This run uses the ASAP7 PDK with modified .lib files. The gates' delay, capacitance and power values were changed, so the results differ from those of the original ASAP7. The other PDK files (.lef, .gds, wire RC) are unchanged.

==> src/rtl/piso_serial_tx_if.sv <==
// Handshake and serial-line bundle for the framed PISO transmitter.
// The master drives the word and the load request; the slave is the transmitter.
interface piso_serial_tx_if #(
  parameter int WIDTH = 8
);
  logic [WIDTH-1:0] D;
  logic             LOAD;
  logic             READY;
  logic             SO;
  logic             BUSY;
  logic             DONE;

  modport master (output D, LOAD, input READY, SO, BUSY, DONE);
  modport slave  (input D, LOAD, output READY, SO, BUSY, DONE);
endinterface

==> src/rtl/piso_serial_tx.sv <==
// Framed parallel-in serial-out transmitter (start, WIDTH data bits LSB first, stop),
// all state on the CLK falling edge. Define PISO_TX_PARITY_EN to add an even-parity bit.
module piso_serial_tx #(
  parameter int WIDTH = 8,
  parameter int DIV   = 4
) (
  input  logic              CLK,
  input  logic              RST,
  piso_serial_tx_if.slave   tx
);

  localparam int TMR_W = $clog2(DIV + 1);
  localparam int IDX_W = $clog2(WIDTH + 1);

  localparam logic [2:0] S_IDLE   = 3'd0;
  localparam logic [2:0] S_START  = 3'd1;
  localparam logic [2:0] S_DATA   = 3'd2;
  localparam logic [2:0] S_STOP   = 3'd3;
`ifdef PISO_TX_PARITY_EN
  localparam logic [2:0] S_PARITY = 3'd4;

  function automatic logic even_parity(input logic [WIDTH-1:0] v);
    return ^v;
  endfunction
`endif

  logic [2:0]       state_q, state_d;
  logic [TMR_W-1:0] tmr_q, tmr_d;
  logic [IDX_W-1:0] idx_q, idx_d;
  logic [WIDTH-1:0] sh_q, sh_d, sh_nxt;
  logic             so_q, so_d;
  logic             ready_q, ready_d;
  logic             busy_q, busy_d;
  logic             done_q, done_d;
`ifdef PISO_TX_PARITY_EN
  logic             par_q, par_d;
`endif
  logic             tick;

  assign tick   = (tmr_q == TMR_W'(DIV - 1));
  assign sh_nxt = sh_q >> 1;

  always_comb begin
    state_d = state_q;
    tmr_d   = tmr_q;
    idx_d   = idx_q;
    sh_d    = sh_q;
    so_d    = so_q;
    ready_d = ready_q;
    busy_d  = busy_q;
    done_d  = 1'b0;
`ifdef PISO_TX_PARITY_EN
    par_d   = par_q;
`endif
    // Every non-idle state holds its bit for DIV edges on the shared timer
    if (state_q != S_IDLE) tmr_d = tick ? '0 : tmr_q + TMR_W'(1);

    case (state_q)
      S_IDLE: begin
        if (tx.LOAD && ready_q) begin
          sh_d    = tx.D;
          so_d    = 1'b0;
          ready_d = 1'b0;
          busy_d  = 1'b1;
          tmr_d   = '0;
          state_d = S_START;
`ifdef PISO_TX_PARITY_EN
          par_d   = even_parity(tx.D);
`endif
        end
      end
      S_START: begin
        if (tick) begin
          so_d    = sh_q[0];
          idx_d   = '0;
          state_d = S_DATA;
        end
      end
      S_DATA: begin
        if (tick) begin
          if (idx_q == IDX_W'(WIDTH - 1)) begin
`ifdef PISO_TX_PARITY_EN
            so_d    = par_q;
            state_d = S_PARITY;
`else
            so_d    = 1'b1;
            state_d = S_STOP;
`endif
          end else begin
            sh_d  = sh_nxt;
            so_d  = sh_nxt[0];
            idx_d = idx_q + IDX_W'(1);
          end
        end
      end
`ifdef PISO_TX_PARITY_EN
      S_PARITY: begin
        if (tick) begin
          so_d    = 1'b1;
          state_d = S_STOP;
        end
      end
`endif
      S_STOP: begin
        if (tick) begin
          so_d    = 1'b1;
          ready_d = 1'b1;
          busy_d  = 1'b0;
          done_d  = 1'b1;
          state_d = S_IDLE;
        end
      end
      default: begin
        so_d    = 1'b1;
        ready_d = 1'b1;
        busy_d  = 1'b0;
        state_d = S_IDLE;
      end
    endcase
  end

  always_ff @(negedge CLK) begin
    if (RST) begin
      state_q <= S_IDLE;
      tmr_q   <= '0;
      idx_q   <= '0;
      sh_q    <= '0;
      so_q    <= 1'b1;
      ready_q <= 1'b1;
      busy_q  <= 1'b0;
      done_q  <= 1'b0;
`ifdef PISO_TX_PARITY_EN
      par_q   <= 1'b0;
`endif
    end else begin
      state_q <= state_d;
      tmr_q   <= tmr_d;
      idx_q   <= idx_d;
      sh_q    <= sh_d;
      so_q    <= so_d;
      ready_q <= ready_d;
      busy_q  <= busy_d;
      done_q  <= done_d;
`ifdef PISO_TX_PARITY_EN
      par_q   <= par_d;
`endif
    end
  end

  assign tx.SO    = so_q;
  assign tx.READY = ready_q;
  assign tx.BUSY  = busy_q;
  assign tx.DONE  = done_q;

endmodule

==> src/flat_wrapper.sv <==
// flat-port wrapper written by rule: the top's interface ports become plain ports
module piso_serial_tx_flat 
#(
  parameter int WIDTH = 8,
  parameter int DIV   = 4
)
  (CLK, RST, tx_D, tx_LOAD, tx_READY, tx_SO, tx_BUSY, tx_DONE);
  piso_serial_tx_if #(.WIDTH(WIDTH)) tx_i ();
  input  logic CLK;
  input  logic RST;
  input wire logic [$bits(tx_i.D)-1:0] tx_D;
  input wire logic [$bits(tx_i.LOAD)-1:0] tx_LOAD;
  output wire logic [$bits(tx_i.READY)-1:0] tx_READY;
  output wire logic [$bits(tx_i.SO)-1:0] tx_SO;
  output wire logic [$bits(tx_i.BUSY)-1:0] tx_BUSY;
  output wire logic [$bits(tx_i.DONE)-1:0] tx_DONE;
  assign tx_i.D = tx_D;
  assign tx_i.LOAD = tx_LOAD;
  assign tx_READY = tx_i.READY;
  assign tx_SO = tx_i.SO;
  assign tx_BUSY = tx_i.BUSY;
  assign tx_DONE = tx_i.DONE;
  piso_serial_tx #(.WIDTH(WIDTH), .DIV(DIV)) u_core (.CLK(CLK), .RST(RST), .tx(tx_i));
endmodule
==> config.mk <==
export PLATFORM = asap7
export DESIGN_NAME = piso_serial_tx_flat
export DESIGN_NICKNAME = d
export VERILOG_FILES = /design/src/rtl/piso_serial_tx_if.sv /design/src/rtl/piso_serial_tx.sv /design/src/flat_wrapper.sv
export SDC_FILE = /design/constraint.sdc
export NUM_CORES = 1
export LEC_CHECK = 0
export BUFFER_PORTS_ARGS = -buffer_cell BUFx2_ASAP7_75t_R
export CAP_MARGIN = 20
export CORE_UTILIZATION = 45
export CORNER = TC
export DETAILED_ROUTE_END_ITERATION = 6
export MAX_ROUTING_LAYER = M5
export PLACE_DENSITY_LB_ADDON = 0.15
export SLEW_MARGIN = 20
export SYNTH_ARGS = -nofsm -noshare
export SYNTH_HDL_FRONTEND = slang
export SYNTH_SLANG_ARGS = --single-unit
export TC_NLDM_LIB_FILES = /design/modified/asap7sc7p5t_AO_RVT_TT_nldm_211120.lib /design/modified/asap7sc7p5t_INVBUF_RVT_TT_nldm_220122.lib /design/modified/asap7sc7p5t_OA_RVT_TT_nldm_211120.lib /design/modified/asap7sc7p5t_SIMPLE_RVT_TT_nldm_211120.lib /design/modified/asap7sc7p5t_SEQ_RVT_TT_nldm_220123.lib
==> constraint.sdc <==
# times in ps, capacitances in fF
create_clock -name CLK -period 380 [get_ports CLK]
set_input_delay 95 -clock CLK [delete_from_list [all_inputs] [get_ports CLK]]
set_output_delay 95 -clock CLK [all_outputs]
set_load 1 [all_outputs]
==> asap7_excerpts/config.mk <==
# Some lines of asap7/config.mk
# A value set with ?= is a default, which the design's own settings replace.
export DONT_USE_CELLS          = *x1p*_ASAP7* *xp*_ASAP7*
export DONT_USE_CELLS          += SDF* ICG*
export PLACE_DENSITY ?= 0.60
export MIN_ROUTING_LAYER       ?= M2
export MIN_CLK_ROUTING_LAYER   ?= M4
export MAX_ROUTING_LAYER       ?= M7
==> asap7_excerpts/tech.lef <==
# Some lines of asap7/lef/asap7_tech_1x_201209.lef
LAYER M2
  TYPE ROUTING ;
  DIRECTION HORIZONTAL ;
  WIDTH 0.018 ;
  PITCH 0.045 0.036 ;
END M2
LAYER M3
  TYPE ROUTING ;
  DIRECTION VERTICAL ;
  PITCH 0.036 ;
  WIDTH 0.018 ;
END M3
LAYER M4
  TYPE ROUTING ;
  DIRECTION HORIZONTAL ;
  PITCH 0.048 ;
  WIDTH 0.024 ;
END M4
LAYER M5
  TYPE ROUTING ;
  DIRECTION VERTICAL ;
  PITCH 0.048 ;
  WIDTH 0.024 ;
END M5
LAYER M6
  TYPE ROUTING ;
  DIRECTION HORIZONTAL ;
  PITCH 0.064 ;
  WIDTH 0.032 ;
END M6
LAYER M7
  TYPE ROUTING ;
  DIRECTION VERTICAL ;
  PITCH 0.064 ;
  WIDTH 0.032 ;
  TYPE ROUTING ;
  DIRECTION VERTICAL ;
END M7
# Some lines of asap7/lef/asap7sc7p5t_28_R_1x_220121a.lef
SITE asap7sc7p5t
  CLASS CORE ;
  SIZE 0.054 BY 0.270 ;
END asap7sc7p5t
==> asap7_excerpts/setRC.tcl <==
# Some lines of asap7/setRC.tcl
# kohm/um and fF/um, for estimates until the routed wires are extracted.
set_layer_rc -layer M2 -resistance 4.62311E-02 -capacitance 1.84542E-01
set_layer_rc -layer M3 -resistance 3.63251E-02 -capacitance 1.53955E-01
set_layer_rc -layer M4 -resistance 2.03083E-02 -capacitance 1.89434E-01
set_layer_rc -layer M5 -resistance 1.93005E-02 -capacitance 1.71593E-01
set_layer_rc -layer M6 -resistance 1.18619E-02 -capacitance 1.76146E-01
set_layer_rc -layer M7 -resistance 1.25311E-02 -capacitance 1.47030E-01
set_wire_rc -signal -resistance 3.23151E-02 -capacitance 1.73323E-01
set_wire_rc -clock -resistance 5.13971E-02 -capacitance 1.44549E-01
==> asap7_excerpts/modified/cells.lib <==
/* modified .lib (not the original values) */
/* Excerpt of the modified library that the flow read. It holds, for a selection of cell families,
   the type with the most total area after synthesis (run 1). The tables are samples, cut to their
   first index points. Units and nominal conditions, the same in each file, are given once. Other
   cells, attributes and tables are omitted. */
/* /design/modified/asap7sc7p5t_AO_RVT_TT_nldm_211120.lib (modified) */
library (asap7sc7p5t_AO_RVT_TT_nldm_211120) {
  delay_model : table_lookup;
  capacitive_load_unit (1,ff);
  leakage_power_unit : "1pW";
  time_unit : "1ps";
  voltage_unit : "1V";
  nom_voltage : 0.7;
  lu_table_template (delay_template_7x7_x1) {
    variable_1 : input_net_transition;
    variable_2 : total_output_net_capacitance;
  }
  power_lut_template (power_template_7x7_x1) {
    variable_1 : input_transition_time;
    variable_2 : total_output_net_capacitance;
  }
  cell (AO21x1_ASAP7_75t_R) {
    area : 0.08748;
    leakage_power () {
      value : 145.6;
    }
    pin (Y) {
      direction : output;
      function : "(A1 * A2) + (B)";
      timing () {
        related_pin : "A1";
        timing_sense : positive_unate;
        timing_type : combinational;
        cell_rise (delay_template_7x7_x1) {
          index_1 ("5, 10, 20");
          index_2 ("0.72, 1.44, 2.88");
          values ( \
            "11.4434, 13.6894, 17.7707", \
            "12.2038, 14.4487, 18.5263", \
            "13.6005, 15.8478, 19.9337" \
          );
        }
      }
      internal_power () {
        related_pin : "B";
        when : "(!A1 * !A2)";
        rise_power (power_template_7x7_x1) {
          index_1 ("5, 10");
          index_2 ("0.72, 1.44, 2.88");
          values ( \
            "0.139479, 0.145074, 0.149654", \
            "0.133739, 0.139017, 0.143766" \
          );
        }
      }
    }
    pin (A1) {
      direction : input;
      capacitance : 0.589387;
    }
    pin (A2) {
      direction : input;
      capacitance : 0.604221;
    }
    pin (B) {
      direction : input;
      capacitance : 0.604981;
    }
  }
}
/* /design/modified/asap7sc7p5t_INVBUF_RVT_TT_nldm_220122.lib (modified) */
library (asap7sc7p5t_INVBUF_RVT_TT_nldm_211120) {
  lu_table_template (delay_template_7x7_x1) {
    variable_1 : input_net_transition;
    variable_2 : total_output_net_capacitance;
  }
  cell (BUFx2_ASAP7_75t_R) {
    area : 0.0729;
    leakage_power () {
      value : 80.4913;
    }
    pin (Y) {
      direction : output;
      function : "A";
      timing () {
        related_pin : "A";
        timing_sense : positive_unate;
        timing_type : combinational;
        cell_rise (delay_template_7x7_x1) {
          index_1 ("5, 10");
          index_2 ("1.44, 2.88, 5.76");
          values ( \
            "11.6546, 13.9364, 18.0482", \
            "12.878, 15.1118, 19.299" \
          );
        }
      }
    }
    pin (A) {
      direction : input;
      capacitance : 0.427423;
    }
  }
  cell (INVx1_ASAP7_75t_R) {
    area : 0.04374;
    leakage_power () {
      value : 47.5777;
    }
    pin (Y) {
      direction : output;
      function : "!A";
      timing () {
        related_pin : "A";
        timing_sense : negative_unate;
        timing_type : combinational;
        cell_rise (delay_template_7x7_x1) {
          index_1 ("5, 10");
          index_2 ("0.72, 1.44");
          values ( \
            "4.835, 6.88887", \
            "6.08955, 8.13113" \
          );
        }
      }
    }
    pin (A) {
      direction : input;
      capacitance : 0.452547;
    }
  }
}
/* /design/modified/asap7sc7p5t_OA_RVT_TT_nldm_211120.lib (modified) */
library (asap7sc7p5t_OA_RVT_TT_nldm_211120) {
  lu_table_template (delay_template_7x7_x1) {
    variable_1 : input_net_transition;
    variable_2 : total_output_net_capacitance;
  }
  cell (OA211x2_ASAP7_75t_R) {
    area : 0.11664;
    leakage_power () {
      value : 190.135;
    }
    pin (Y) {
      direction : output;
      function : "(A1 * B * C) + (A2 * B * C)";
      timing () {
        related_pin : "A1";
        timing_sense : positive_unate;
        timing_type : combinational;
        cell_rise (delay_template_7x7_x1) {
          index_1 ("5, 10");
          index_2 ("1.44, 2.88, 5.76");
          values ( \
            "22.1418, 25.6656, 31.5489", \
            "23.3277, 26.8559, 32.7322" \
          );
        }
      }
    }
    pin (A1) {
      direction : input;
      capacitance : 0.444164;
    }
    pin (A2) {
      direction : input;
      capacitance : 0.470386;
    }
    pin (B) {
      direction : input;
      capacitance : 0.358369;
    }
    pin (C) {
      direction : input;
      capacitance : 0.368053;
    }
  }
}
/* /design/modified/asap7sc7p5t_SIMPLE_RVT_TT_nldm_211120.lib (modified) */
library (asap7sc7p5t_SIMPLE_RVT_TT_nldm_211120) {
  lu_table_template (delay_template_7x7_x1) {
    variable_1 : input_net_transition;
    variable_2 : total_output_net_capacitance;
  }
  power_lut_template (power_template_7x7_x1) {
    variable_1 : input_transition_time;
    variable_2 : total_output_net_capacitance;
  }
  cell (AND3x1_ASAP7_75t_R) {
    area : 0.08748;
    leakage_power () {
      value : 107.813;
    }
    pin (Y) {
      direction : output;
      function : "(A * B * C)";
      timing () {
        related_pin : "A";
        timing_sense : positive_unate;
        timing_type : combinational;
        cell_rise (delay_template_7x7_x1) {
          index_1 ("5, 10");
          index_2 ("0.72, 1.44, 2.88");
          values ( \
            "16.6464, 19.5211, 24.4372", \
            "17.6312, 20.5418, 25.4015" \
          );
        }
      }
    }
    pin (A) {
      direction : input;
      capacitance : 0.454111;
    }
    pin (B) {
      direction : input;
      capacitance : 0.425822;
    }
    pin (C) {
      direction : input;
      capacitance : 0.425263;
    }
  }
  cell (NAND2x1_ASAP7_75t_R) {
    area : 0.08748;
    leakage_power () {
      value : 102.184;
    }
    pin (Y) {
      direction : output;
      function : "(!A) + (!B)";
      timing () {
        related_pin : "A";
        timing_sense : negative_unate;
        timing_type : combinational;
        cell_rise (delay_template_7x7_x1) {
          index_1 ("5, 10");
          index_2 ("0.72, 1.44, 2.88");
          values ( \
            "10.3771, 13.3413, 19.1228", \
            "12.0925, 15.154, 20.9162" \
          );
        }
      }
      internal_power () {
        related_pin : "B";
        rise_power (power_template_7x7_x1) {
          index_1 ("5, 10, 20");
          index_2 ("0.72, 1.44");
          values ( \
            "0.250125, 0.260074", \
            "0.240284, 0.24808", \
            "0.23055, 0.236482" \
          );
        }
      }
    }
    pin (A) {
      direction : input;
      capacitance : 0.871361;
    }
    pin (B) {
      direction : input;
      capacitance : 0.871491;
    }
  }
  cell (NOR2x1_ASAP7_75t_R) {
    area : 0.08748;
    leakage_power () {
      value : 100.117;
    }
    pin (Y) {
      direction : output;
      function : "(!A * !B)";
      timing () {
        related_pin : "A";
        timing_sense : negative_unate;
        timing_type : combinational;
        cell_rise (delay_template_7x7_x1) {
          index_1 ("5, 10");
          index_2 ("0.72, 1.44");
          values ( \
            "8.35653, 10.8827", \
            "9.71036, 12.2565" \
          );
        }
      }
    }
    pin (A) {
      direction : input;
      capacitance : 0.851156;
    }
    pin (B) {
      direction : input;
      capacitance : 0.864603;
    }
  }
  cell (OR3x1_ASAP7_75t_R) {
    area : 0.08748;
    leakage_power () {
      value : 115.58;
    }
    pin (Y) {
      direction : output;
      function : "(A) + (B) + (C)";
      timing () {
        related_pin : "A";
        timing_sense : positive_unate;
        timing_type : combinational;
        cell_rise (delay_template_7x7_x1) {
          index_1 ("5, 10, 20");
          index_2 ("0.72, 1.44");
          values ( \
            "14.236, 17.5105", \
            "16.029, 19.2973", \
            "19.1053, 22.3815" \
          );
        }
      }
    }
    pin (A) {
      direction : input;
      capacitance : 0.479122;
    }
    pin (B) {
      direction : input;
      capacitance : 0.44798;
    }
    pin (C) {
      direction : input;
      capacitance : 0.448212;
    }
  }
  cell (XOR2x2_ASAP7_75t_R) {
    area : 0.16038;
    leakage_power () {
      value : 160.328;
    }
    pin (Y) {
      direction : output;
      function : "(A * !B) + (!A * B)";
      timing () {
        related_pin : "A";
        timing_sense : positive_unate;
        timing_type : combinational;
        when : "!B";
        cell_rise (delay_template_7x7_x1) {
          index_1 ("5, 10, 20");
          index_2 ("1.44, 2.88, 5.76");
          values ( \
            "17.47, 20.4328, 25.5106", \
            "18.3848, 21.3456, 26.4234", \
            "20.0812, 23.0282, 28.0882" \
          );
        }
      }
    }
    pin (A) {
      direction : input;
      capacitance : 0.856378;
    }
    pin (B) {
      direction : input;
      capacitance : 0.903989;
    }
  }
}
/* /design/modified/asap7sc7p5t_SEQ_RVT_TT_nldm_220123.lib (modified) */
library (asap7sc7p5t_SEQ_RVT_TT_nldm_220123) {
  lu_table_template (delay_template_7x7) {
    variable_1 : input_net_transition;
    variable_2 : total_output_net_capacitance;
  }
  power_lut_template (passive_power_template_7x1) {
    variable_1 : input_transition_time;
  }
  cell (DFFLQNx1_ASAP7_75t_R) {
    area : 0.2916;
    leakage_power () {
      value : 188.384;
    }
    pin (QN) {
      direction : output;
      function : "IQN";
      timing () {
        related_pin : "CLK";
        timing_sense : non_unate;
        timing_type : falling_edge;
        cell_rise (delay_template_7x7) {
          index_1 ("5, 10");
          index_2 ("0.72, 1.44");
          values ( \
            "35.5008, 39.2844", \
            "36.811, 40.5956" \
          );
        }
      }
    }
    pin (CLK) {
      direction : input;
      capacitance : 0.456736;
      internal_power () {
        when : "(!D * !QN)";
        rise_power (passive_power_template_7x1) {
          index_1 ("5, 10");
          values ( \
            "0.343254, 0.340559" \
          );
        }
      }
    }
    pin (D) {
      direction : input;
      capacitance : 0.530418;
    }
    ff (IQN,IQNN) {
      clocked_on : "!CLK";
      next_state : "!D";
    }
  }
}
The following results are with the modified .lib, not the original.
# == Use of the excerpt's cells after synthesis (run 1) ==
# synth_cell_usage
lib_cell,count,total_area_um2
DFFLQNx1,21,6.124
NAND2x1,15,1.312
AO21x1,12,1.050
NOR2x1,10,0.875
OA211x2,7,0.816
BUFx2,10,0.729
AND3x1,7,0.612
INVx1,12,0.525
OR3x1,6,0.525
XOR2x2,2,0.321
other types (17),23,2.770
all cells,125,15.659

The following results are with the modified .lib, not the original.
==> results of run 1 <==
synthesized netlist by cell type:
library cell | count | area (sq um)
OR3x1 | 6 | 0.525
AOI21x1 | 3 | 0.350
OAI21x1 | 2 | 0.233
AND4x1 | 1 | 0.102
AO21x1 | 12 | 1.05
OA21x2 | 2 | 0.204
DFFLQNx1 | 21 | 6.12
OR2x2 | 1 | 0.0875
XNOR2x2 | 1 | 0.160
AO32x1 | 1 | 0.117
AND4x2 | 1 | 0.117
NAND2x1 | 15 | 1.31
INVx1 | 12 | 0.525
AOI221x1 | 1 | 0.204
AND2x2 | 2 | 0.175
BUFx2 | 10 | 0.729
AOI211x1 | 1 | 0.175
OR4x1 | 2 | 0.204
BUFx3 | 1 | 0.0875
BUFx6f | 1 | 0.146
XOR2x2 | 2 | 0.321
AND3x1 | 7 | 0.612
OR4x2 | 1 | 0.117
NOR2x1 | 10 | 0.875
OA211x2 | 7 | 0.816
OAI22x1 | 1 | 0.146
OA22x2 | 1 | 0.146
power groups by stage:
stage / Combinational [uW] / Sequential [uW] / Clock [uW]
after floorplan: 21.5 / 60.6 / 0
after global placement: 22.4 / 61.8 / 0
after detailed placement: 22.6 / 61.8 / 0
after CTS: 24.5 / 59.9 / 27.5
after global routing: 26.0 / 60.2 / 29.3
final: 24.8 / 59.9 / 26.9
layout make-up:
class                      instances  area [sq um]  area share, %
tap                               42          1.22           6.83
inverter                          12         0.539           3.01
clock inverter                     1        0.0437          0.244
sequential                        21          6.12           34.1
multi-input combinational         80          8.05           44.9
clock buffer                       3         0.219           1.22
timing repair buffer              21          1.74           9.67
flip-flops by register name, summed over array words and instances, names as in the netlist:
name	cells
u_core.tx.READY	1
u_core.state_q	2
u_core.tx.SO	1
u_core.tx.BUSY	1
u_core.tx.DONE	1
u_core.sh_q	8
u_core.tmr_q	3
u_core.idx_q	4
critical path, delay by kind of cell (launching register included):
kind | cells | cell delay (ps)
DFF | 1 | 48
buffers and inverters | 2 | 18
logic make-up after synthesis:
kind of cell / synth area share [%]
AOI/OAI and AO/OA: 22.0
xor gates and xnor gates: 3.07
buffers and inverters: 9.50
DFF: 39.1
and+or+nand+nor: 26.4
timing repair:
action | 4_1_cts | 5_1_grt
resized for setup | 4 | 0
pin swaps | 0 | 0
endpoints found under the setup margin | 3 | 3
hold buffers | 0 | 0
setup buffers | 3 | 1
placed cells by master (no fill, tap or decap), drive strengths merged, types with 3 or more instances in the layout:
| master | count |
|---|---|
| DFFLQN | 21 |
| BUF | 24 |
| AO21 | 12 |
| NAND2 | 15 |
| OR3 | 6 |
| OR4 | 3 |
| OA211 | 7 |
| NOR2 | 10 |
| INV | 13 |
| AOI21 | 3 |
| AND3 | 7 |
routing by layer:
layer  share of wire [%]  GRT usage, %  up-vias
M6                     0             -        0
M3                    47          10.4       42
M4                   4.9          1.38       17
M7                     0             -        -
M1                     -             -      444
M2                    44          12.4      546
M5                   4.1          2.07        0
worst max path at each step:
stage | cells after the start | startpoint | slack (ps) | end
5_1_grt | 2 | u_core.tx.READY$_SDFFE_NP1P_ | -5 | tx_READY
4_1_cts | 2 | u_core.tx.READY$_SDFFE_NP1P_ | -2 | tx_READY
6_report | 2 | u_core.tx.READY$_SDFFE_NP1P_ | -2 | tx_READY
3_3_place_gp | 5 | tx_LOAD | -4 | u_core.sh_q[6]$_SDFFE_NP0P_
3_5_place_dp | 5 | tx_LOAD | -5 | u_core.sh_q[5]$_SDFFE_NP0P_
2_1_floorplan | 5 | tx_LOAD | -20 | u_core.sh_q[4]$_SDFFE_NP0P_
metrics by stage:
step	instances	worst slack [ps]	TNS (ps)
final	180	-1.52	-1.52
after global routing	180	-5.17	-10.6
after CTS	179	-1.81	-1.81
after detailed placement	172	-5.15	-28.3
after global placement	172	-4.23	-24.9
after floorplan	125	-20.1	-126
==> summary.md, run 1 <==
| Metric | Value |
|---|---|
| NumNets Final | `150` |
| Register bit total from synthesis | `21` |
| DP HPWL | `181 um` |
| Die area | `62.4 sq um` |
| Mapped Avg Cell Area | `0.125 sq um` |
| Mapped Cells | `125` |
| Placed Instance Area | `17.3 sq um` |
| Slew headroom | `64.6%` |
| Filler cells | `196` |
| Root buffer cell | `BUFx2` |
| Hold Crit Endpoint | `u_core.idx_q[2]$_SDFFE_NP0P_` |
| Final hold vios | `0` |
| DRC | `0` |
| Worst hold path class | `flip-flop to flip-flop` |
| CP Data Required Time | `285 ps` |
| Worst Setup End Kind | `output port` |
| Logic pwr share | `22.2%` |
| R2r startpoint | `u_core.idx_q[0]$_SDFFE_NP0P_` |
| Cell area after synthesis | `15.7 sq um` |
| Fraction of layout instances using a drive strength above 1 | `31.2%` |
| Reg-to-Reg End | `u_core.sh_q[4]$_SDFFE_NP0P_` |
| CTS tree | `built` |
| Fin worst setup slack | `-1.52 ps` |
| M3 wire length | `113 um` |
| Worst EP arrival | `287 ps` |
| H-tree depth | `1` |
| Finished Cell Area | `17.9 sq um` |
| Largest net degree at the start of global routing | `16` |
| M4 routed WL | `12 um` |
| Min-delay src | `u_core.idx_q[2]$_SDFFE_NP0P_` |
| DRT M2 WL | `106 um` |
| Clk sinks | `21` |
| Kind of start point of the critical path | `flip-flop` |
| R2R cell count | `6` |
| Clk_skew | `2.36 ps` |
| CP max-delay cell | `DFFLQNx1` |
| Crit Path Max Fanout | `2` |
| Failing checks | `setup timing` |
| Setup slack, reg-to-reg | `144 ps` |
| Sequential-to-total area share from yosys stat | `39.1%` |
| RSZ-0062 raised after global routing | `yes` |
| Gr ovfl total | `0` |
| CTS clk-pin slew, worst paths | `20 ps` |
| Cell Pwr Density | `6230 nW/um^2` |
| CTS buffer count | `3` |
| Tot GR Track Use | `7.00%` |
| Peak supply drop | `3.47 mV` |
| Crit-path max cell delay | `48 ps` |
| Drt wl/cell | `1.35 um` |
| Clock Power Share | `24.1%` |
| Max clock buf depth | `2` |
| First-pass GRT wire length | `426 um` |
| Synth unique cells | `27` |
| Leak pwr | `0.0137 uW` |
| Power Total | `112 uW` |
| Minimum hold slack | `42.4 ps` |
| Setup CP Type | `flip-flop to output port` |
| Slew Viols, Final | `0` |
| Pint | `79.8 uW` |
| FP Rows | `21` |
| Number of synthesis warnings | `1` |
| Switching Fraction | `28.5%` |
| Number of max-cap violations | `0` |
| DR vias | `1,049` |
| Clock latency on the worst-skew pair | `31 ps` |
| DIE HEIGHT | `7.90 um` |
| Vias in the first global route | `1,025` |
| GPL Wtd Cong | `0.493` |
| IO Port Bufs | `14` |
| Post-Syn Nets | `136` |
| Initial DRT Pass Iterations | `2` |
| Worst-margin pin slew | `113 ps` |
| Worst Hold Depth | `1` |
| Drt first-iter violations | `25` |
| Crit-path cells | `INVx2, BUFx3` |
| Area delta synth->final | `14.5%` |
| Final ANT Viol Nets | `0` |
| Initial cell density of the core | `47.4%` |
| Setup violators final | `1` |
| Vias per cell | `5.83` |
| Boundary Pins | `15` |
| WL final | `243 um` |
| Placeable Area | `33.1 sq um` |
| Switch Pwr | `31.8 uW` |
| Sequential Power Share | `53.7%` |
| ANT cells | `0` |
| Die Wd | `7.90 um` |
| Status | `complete, but fails checks` |
| Final Util | `54.2%` |
Power figures use the tool's default switching activity.
==> run 2, diff against run 1 <==
Settings changed: CORE_UTILIZATION 45 to 40.
The following results are with the modified .lib, not the original.
==> summary.md, run 2 (synthesized netlist as in run 1, its figures left out) <==
| Metric | Value |
|---|---|
| Die Wd | `8.26 um` |
| Slew headroom | `63.5%` |
| Status | `complete, but fails checks` |
| Multi-input logic area | `8.05 sq um` |
| Most common cell after layout, fill and taps aside | `DFFLQNx1` |
| Largest net degree at the start of global routing | `16` |
| Initial cell density of the core | `42.5%` |
| Fraction of layout instances using a drive strength above 1 | `30.7%` |
| Final ANT Viol Nets | `0` |
| First-pass GRT wire length | `460 um` |
| ANT cells | `0` |
| Clock latency on the worst-skew pair | `32 ps` |
| CTS buffer count | `3` |
| Reg-to-Reg End | `u_core.sh_q[4]$_SDFFE_NP0P_` |
| Clk sinks | `21` |
| Setup CP Type | `flip-flop to output port` |
| Worst EP arrival | `287 ps` |
| CTS tree | `built` |
| Finished Cell Area | `17.9 sq um` |
| RSZ-0062 raised after global routing | `yes` |
| Worst Hold Depth | `1` |
| R2r startpoint | `u_core.idx_q[0]$_SDFFE_NP0P_` |
| Placed Instance Area | `17.3 sq um` |
| Worst-margin pin slew | `117 ps` |
| Clk_skew | `2.91 ps` |
| Leak pwr | `0.0137 uW` |
| Min-delay src | `u_core.idx_q[3]$_SDFFE_NP0P_` |
| H-tree depth | `1` |
| Largest regs | `u_core.sh_q: 8 flops, u_core.idx_q: 4 flops, u_core.tmr_q: 3 flops` |
| Drt first-iter violations | `47` |
| Worst Setup End Kind | `output port` |
| Setup slack, reg-to-reg | `146 ps` |
| Power Total | `113 uW` |
| Setup TNS Final | `-1.85 ps` |
| Critical Path Start | `u_core.tx.READY$_SDFFE_NP1P_` |
| CTS clk-pin slew, worst paths | `21 ps` |
| Worst hold path class | `flip-flop to flip-flop` |
| Slew Viols, Final | `0` |
| Drt wl/cell | `1.42 um` |
| CP Data Required Time | `285 ps` |
| Vias in the first global route | `1,021` |
| Hold_buf cts | `0` |
| DR vias | `1,044` |
| Boundary Pins | `15` |
| Max clock buf depth | `2` |
| Root buffer cell | `BUFx2` |
| Die area | `68.2 sq um` |
| Area delta synth->final | `14.5%` |
| GPL Wtd Cong | `0.504` |
| DP HPWL | `189 um` |
| IO Port Bufs | `14` |
| NumNets Final | `149` |
| Largest register FFs | `8` |
| DRC | `0` |
| Tot GR Track Use | `6.98%` |
| Initial DRT Pass Iterations | `2` |
| Kind of start point of the critical path | `flip-flop` |
| Setup violators final | `1` |
| Number of max-cap violations | `0` |
| Most frequent cells in the layout | `21 x DFFLQNx1, 15 x NAND2x1, 13 x BUFx2` |
| Minimum hold slack | `41.8 ps` |
| Failing checks | `setup timing` |
| DIE HEIGHT | `8.26 um` |
| Placeable Area | `36.9 sq um` |
| Hold Crit Endpoint | `u_core.idx_q[3]$_SDFFE_NP0P_` |
| Fin worst setup slack | `-1.85 ps` |
| R2R cell count | `6` |
| Crit Path Max Fanout | `2` |
| Cell Pwr Density | `6300 nW/um^2` |
| Reg area | `6.12 sq um` |
| Filler cells | `199` |
| WL final | `257 um` |
| Worst Setup Slack post-DPL | `-5.09 ps` |
| Gr ovfl total | `0` |
| Peak supply drop | `1.81 mV` |
| FP Rows | `22` |
| Largest Register | `u_core.sh_q` |
| Vias per cell | `5.77` |
| Final hold vios | `0` |
run 2: cell count changes in the layout (fill, tap and decap cells not counted):
cell,change
BUFx2,-1
INVx2,-1
INVx3,+1
run 2: cell type report:
cell class                      instances  share of cell area, %
Clock buffer                            3                   1.22
Clock inverter                          1                  0.407
Inverter                               12                   2.93
Multi-Input combinational cell         80                   44.9
Sequential cell                        21                   34.1
Tap cell                               44                   7.15
Timing Repair Buffer                   20                   9.27
run 2: power by group:
part | internal (uW) | switching, uW
Clock | 8.85 | 19.9
Sequential | 56.3 | 3.49
Combinational | 15.0 | 9.37
Total | 80.2 | 32.7
run 2: routing by layer:
layer	part of all wire (%)	GRT usage [%]	up-vias	wire [um]
M1	-	-	442	-
M2	44	12.1	557	113
M3	48	10.4	28	124
M4	3.5	1.54	17	9
M5	3.9	2.06	0	10
M6	0	-	0	0
M7	0	-	-	0
run 2: through the flow:
stage	util (%)	instances
3_3_place_gp	47.0	174
5_1_grt	48.6	181
2_1_floorplan	-	125
4_1_cts	48.5	181
6_report	48.6	181
3_5_place_dp	47.0	174
run 2: worst max path at each step:
| stage | cells past startpoint | endpoint | slack, ps |
|---|---|---|---|
| 5_1_grt | 2 | tx_READY | -7 |
| 3_5_place_dp | 5 | u_core.sh_q[3]$_SDFFE_NP0P_ | -5 |
| 4_1_cts | 2 | tx_READY | -3 |
| 2_1_floorplan | 5 | u_core.sh_q[4]$_SDFFE_NP0P_ | -20 |
| 3_3_place_gp | 5 | u_core.sh_q[3]$_SDFFE_NP0P_ | -5 |
| 6_report | 2 | tx_READY | -2 |
run 2: repair_timing:
action | CTS | global route
setup endpoints to repair | 3 | 4
endpoints found under the hold margin | 0 | 0
setup buffers | 3 | 0
gates resized for setup | 2 | 2
run 2: critical path, stage by stage (launching register included):
cell and delay, ps:
DFFLQNx1 45, INVx1 8, BUFx3 11
==> run 3, diff against run 2 <==
--- a/constraint.sdc
+++ b/constraint.sdc
@@ -4,2 +4,2 @@
 set_output_delay 95 -clock CLK [all_outputs]
-set_load 1 [all_outputs]
+set_load 10 [all_outputs]
The following results are with the modified .lib, not the original.
==> summary.md, run 3 (synthesized netlist as in run 1, its figures left out) <==
| Metric | Value |
|---|---|
| Status | `complete, but fails checks` |
| Failing checks | `setup timing` |
| Min-delay src | `u_core.idx_q[3]$_SDFFE_NP0P_` |
| DIE HEIGHT | `8.26 um` |
| Initial cell density of the core | `42.5%` |
| Switching Fraction | `31.0%` |
| Worst hold path class | `flip-flop to flip-flop` |
| Die area | `68.2 sq um` |
| Hold Crit Endpoint | `u_core.idx_q[3]$_SDFFE_NP0P_` |
| Setup slack, reg-to-reg | `146 ps` |
| Worst-margin pin slew | `116 ps` |
| Largest register FFs | `8` |
| Sequential Power Share | `50.9%` |
| Reg-to-Reg End | `u_core.sh_q[4]$_SDFFE_NP0P_` |
| Slew headroom | `63.6%` |
| DRT M2 WL | `112 um` |
| Setup violators final | `4` |
| First-pass GRT wire length | `454 um` |
| Peak supply drop | `1.84 mV` |
| Tot GR Track Use | `6.87%` |
| Vias in the first global route | `1,012` |
| Root buffer cell | `BUFx2` |
| Crit Path Max Fanout | `2` |
| Die Wd | `8.26 um` |
| Clk_skew | `3.08 ps` |
| CP Data Required Time | `285 ps` |
| Max clock buf depth | `2` |
| Largest Register | `u_core.sh_q` |
| Most frequent cells in the layout | `21 x DFFLQNx1, 15 x NAND2x1, 13 x BUFx2` |
| CP max-delay cell | `DFFLQNx1` |
| Clk sinks | `21` |
| Worst Hold Depth | `1` |
| Crit-path max cell delay | `47 ps` |
| M3 wire length | `124 um` |
| Cell Pwr Density | `6470 nW/um^2` |
| Worst Setup End Kind | `output port` |
| Delay-heaviest family, CP | `flip-flops` |
| Drt first-iter violations | `35` |
| R2r startpoint | `u_core.idx_q[0]$_SDFFE_NP0P_` |
| H-tree depth | `1` |
| Setup CP Type | `flip-flop to output port` |
| Fin cells | `181` |
| Initial DRT Pass Iterations | `2` |
| Slew Viols, Final | `0` |
| Switch Pwr | `36.5 uW` |
| Pint | `81.3 uW` |
| Number of max-cap violations | `0` |
| Final hold vios | `0` |
| Placeable Area | `36.9 sq um` |
| Filler cells | `200` |
| Kind of start point of the critical path | `flip-flop` |
| RSZ-0062 raised after global routing | `yes` |
| GPL Wtd Cong | `0.504` |
| ANT cells | `0` |
| FP Rows | `22` |
| Vias per cell | `5.72` |
| Largest regs | `u_core.sh_q: 8 flops, u_core.idx_q: 4 flops, u_core.tmr_q: 3 flops` |
| DP HPWL | `189 um` |
| WP buf/inv | `2` |
| Hold_buf cts | `0` |
| CTS tree | `built` |
| Dpl cells | `174` |
| Clock Power Share | `24.3%` |
| Worst EP arrival | `293 ps` |
| Final ANT Viol Nets | `0` |
| Clock latency on the worst-skew pair | `32 ps` |
| WL final | `255 um` |
| Leak pwr | `0.0141 uW` |
| Logic pwr share | `24.9%` |
| Gr ovfl total | `0` |
| Area delta synth->final | `16.2%` |
| DRC | `0` |
| Fin worst setup slack | `-7.51 ps` |
| Drt wl/cell | `1.41 um` |
| Fraction of layout instances using a drive strength above 1 | `32.1%` |
| CTS buffer count | `3` |
| IO Port Bufs | `14` |
| R2R cell count | `6` |
| Minimum hold slack | `41.7 ps` |
| Largest net degree at the start of global routing | `16` |
| Final Util | `49.3%` |
| M4 routed WL | `10 um` |
| CTS clk-pin slew, worst paths | `21 ps` |
| Boundary Pins | `15` |
| NumNets Final | `149` |
| DR vias | `1,036` |
| Crit-path cells | `INVx2, BUFx6f` |
| Most common cell after layout, fill and taps aside | `DFFLQNx1` |
==> run 3: final cells by class <==
type,count,area (sq um),share of cell area (%)
multi-input cells,80,8.05,44.2
flip-flops and latches,21,6.12,33.7
inverters,12,0.554,3.04
clock inverters,1,0.0729,0.401
repair buffers,20,1.90,10.4
clock buffers,3,0.219,1.20
well taps,44,1.28,7.05
==> run 3: per-stage QoR <==
step / setup TNS [ps] / worst slack (ps) / instance area, sq um / total power, uW
2_1_floorplan: -127 / -20.2 / 15.7 / 85.8
3_3_place_gp: -26.9 / -4.74 / 17.3 / 88.0
3_5_place_dp: -29.7 / -5.09 / 17.3 / 88.3
4_1_cts: -20.0 / -7.80 / 18.2 / 119
5_1_grt: -35.7 / -11.7 / 18.2 / 122
6_report: -17.6 / -7.51 / 18.2 / 118
==> run 3: what timing repair did <==
item / in CTS / in global routing
gates resized for setup: 14 / 0
endpoints found under the setup margin: 4 / 4
setup buffers: 3 / 0
hold endpoints to repair: 0 / 0
==> run 3: metal layers <==
layer  vias up  part of all wire (%)  track usage (%)
M7           -                     0                -
M6           0                     0                -
M4          17                   3.9             1.60
M3          31                    49             10.3
M2         546                    44             11.7
M1         442                     -                -
M5           0                   2.7             2.06
==> run 3: power by group through the flow <==
stage | combinational (uW) | sequential, uW | clock, uW
CTS | 29.5 | 59.9 | 29.4
floorplan | 25.1 | 60.6 | 0
global placement | 26.2 | 61.8 | 0
detailed placement | 26.4 | 61.8 | 0
finish | 29.3 | 59.9 | 28.6
global route | 30.7 | 60.3 | 31.1
==> run 3: worst max path at each step <==
stage               slack (ps)  cells past startpoint                           to                    startpoint
floorplan                  -20                      5  u_core.sh_q[4]$_SDFFE_NP0P_                       tx_LOAD
global route               -12                      2                      tx_BUSY   u_core.tx.BUSY$_SDFFE_NP0P_
finish                      -8                      2                     tx_READY  u_core.tx.READY$_SDFFE_NP1P_
global placement            -5                      5  u_core.sh_q[3]$_SDFFE_NP0P_                       tx_LOAD
detailed placement          -5                      5  u_core.sh_q[3]$_SDFFE_NP0P_                       tx_LOAD
CTS                         -8                      2                     tx_READY  u_core.tx.READY$_SDFFE_NP1P_
==> run 3: worst reg2reg max path, stage delays in order, from the launching register on <==
cell and delay (ps):
DFFLQNx1 55, OR3x1 43, OR4x2 59, OAI21x1 11, BUFx6f 15, NAND2x1 12
OA211x2 29
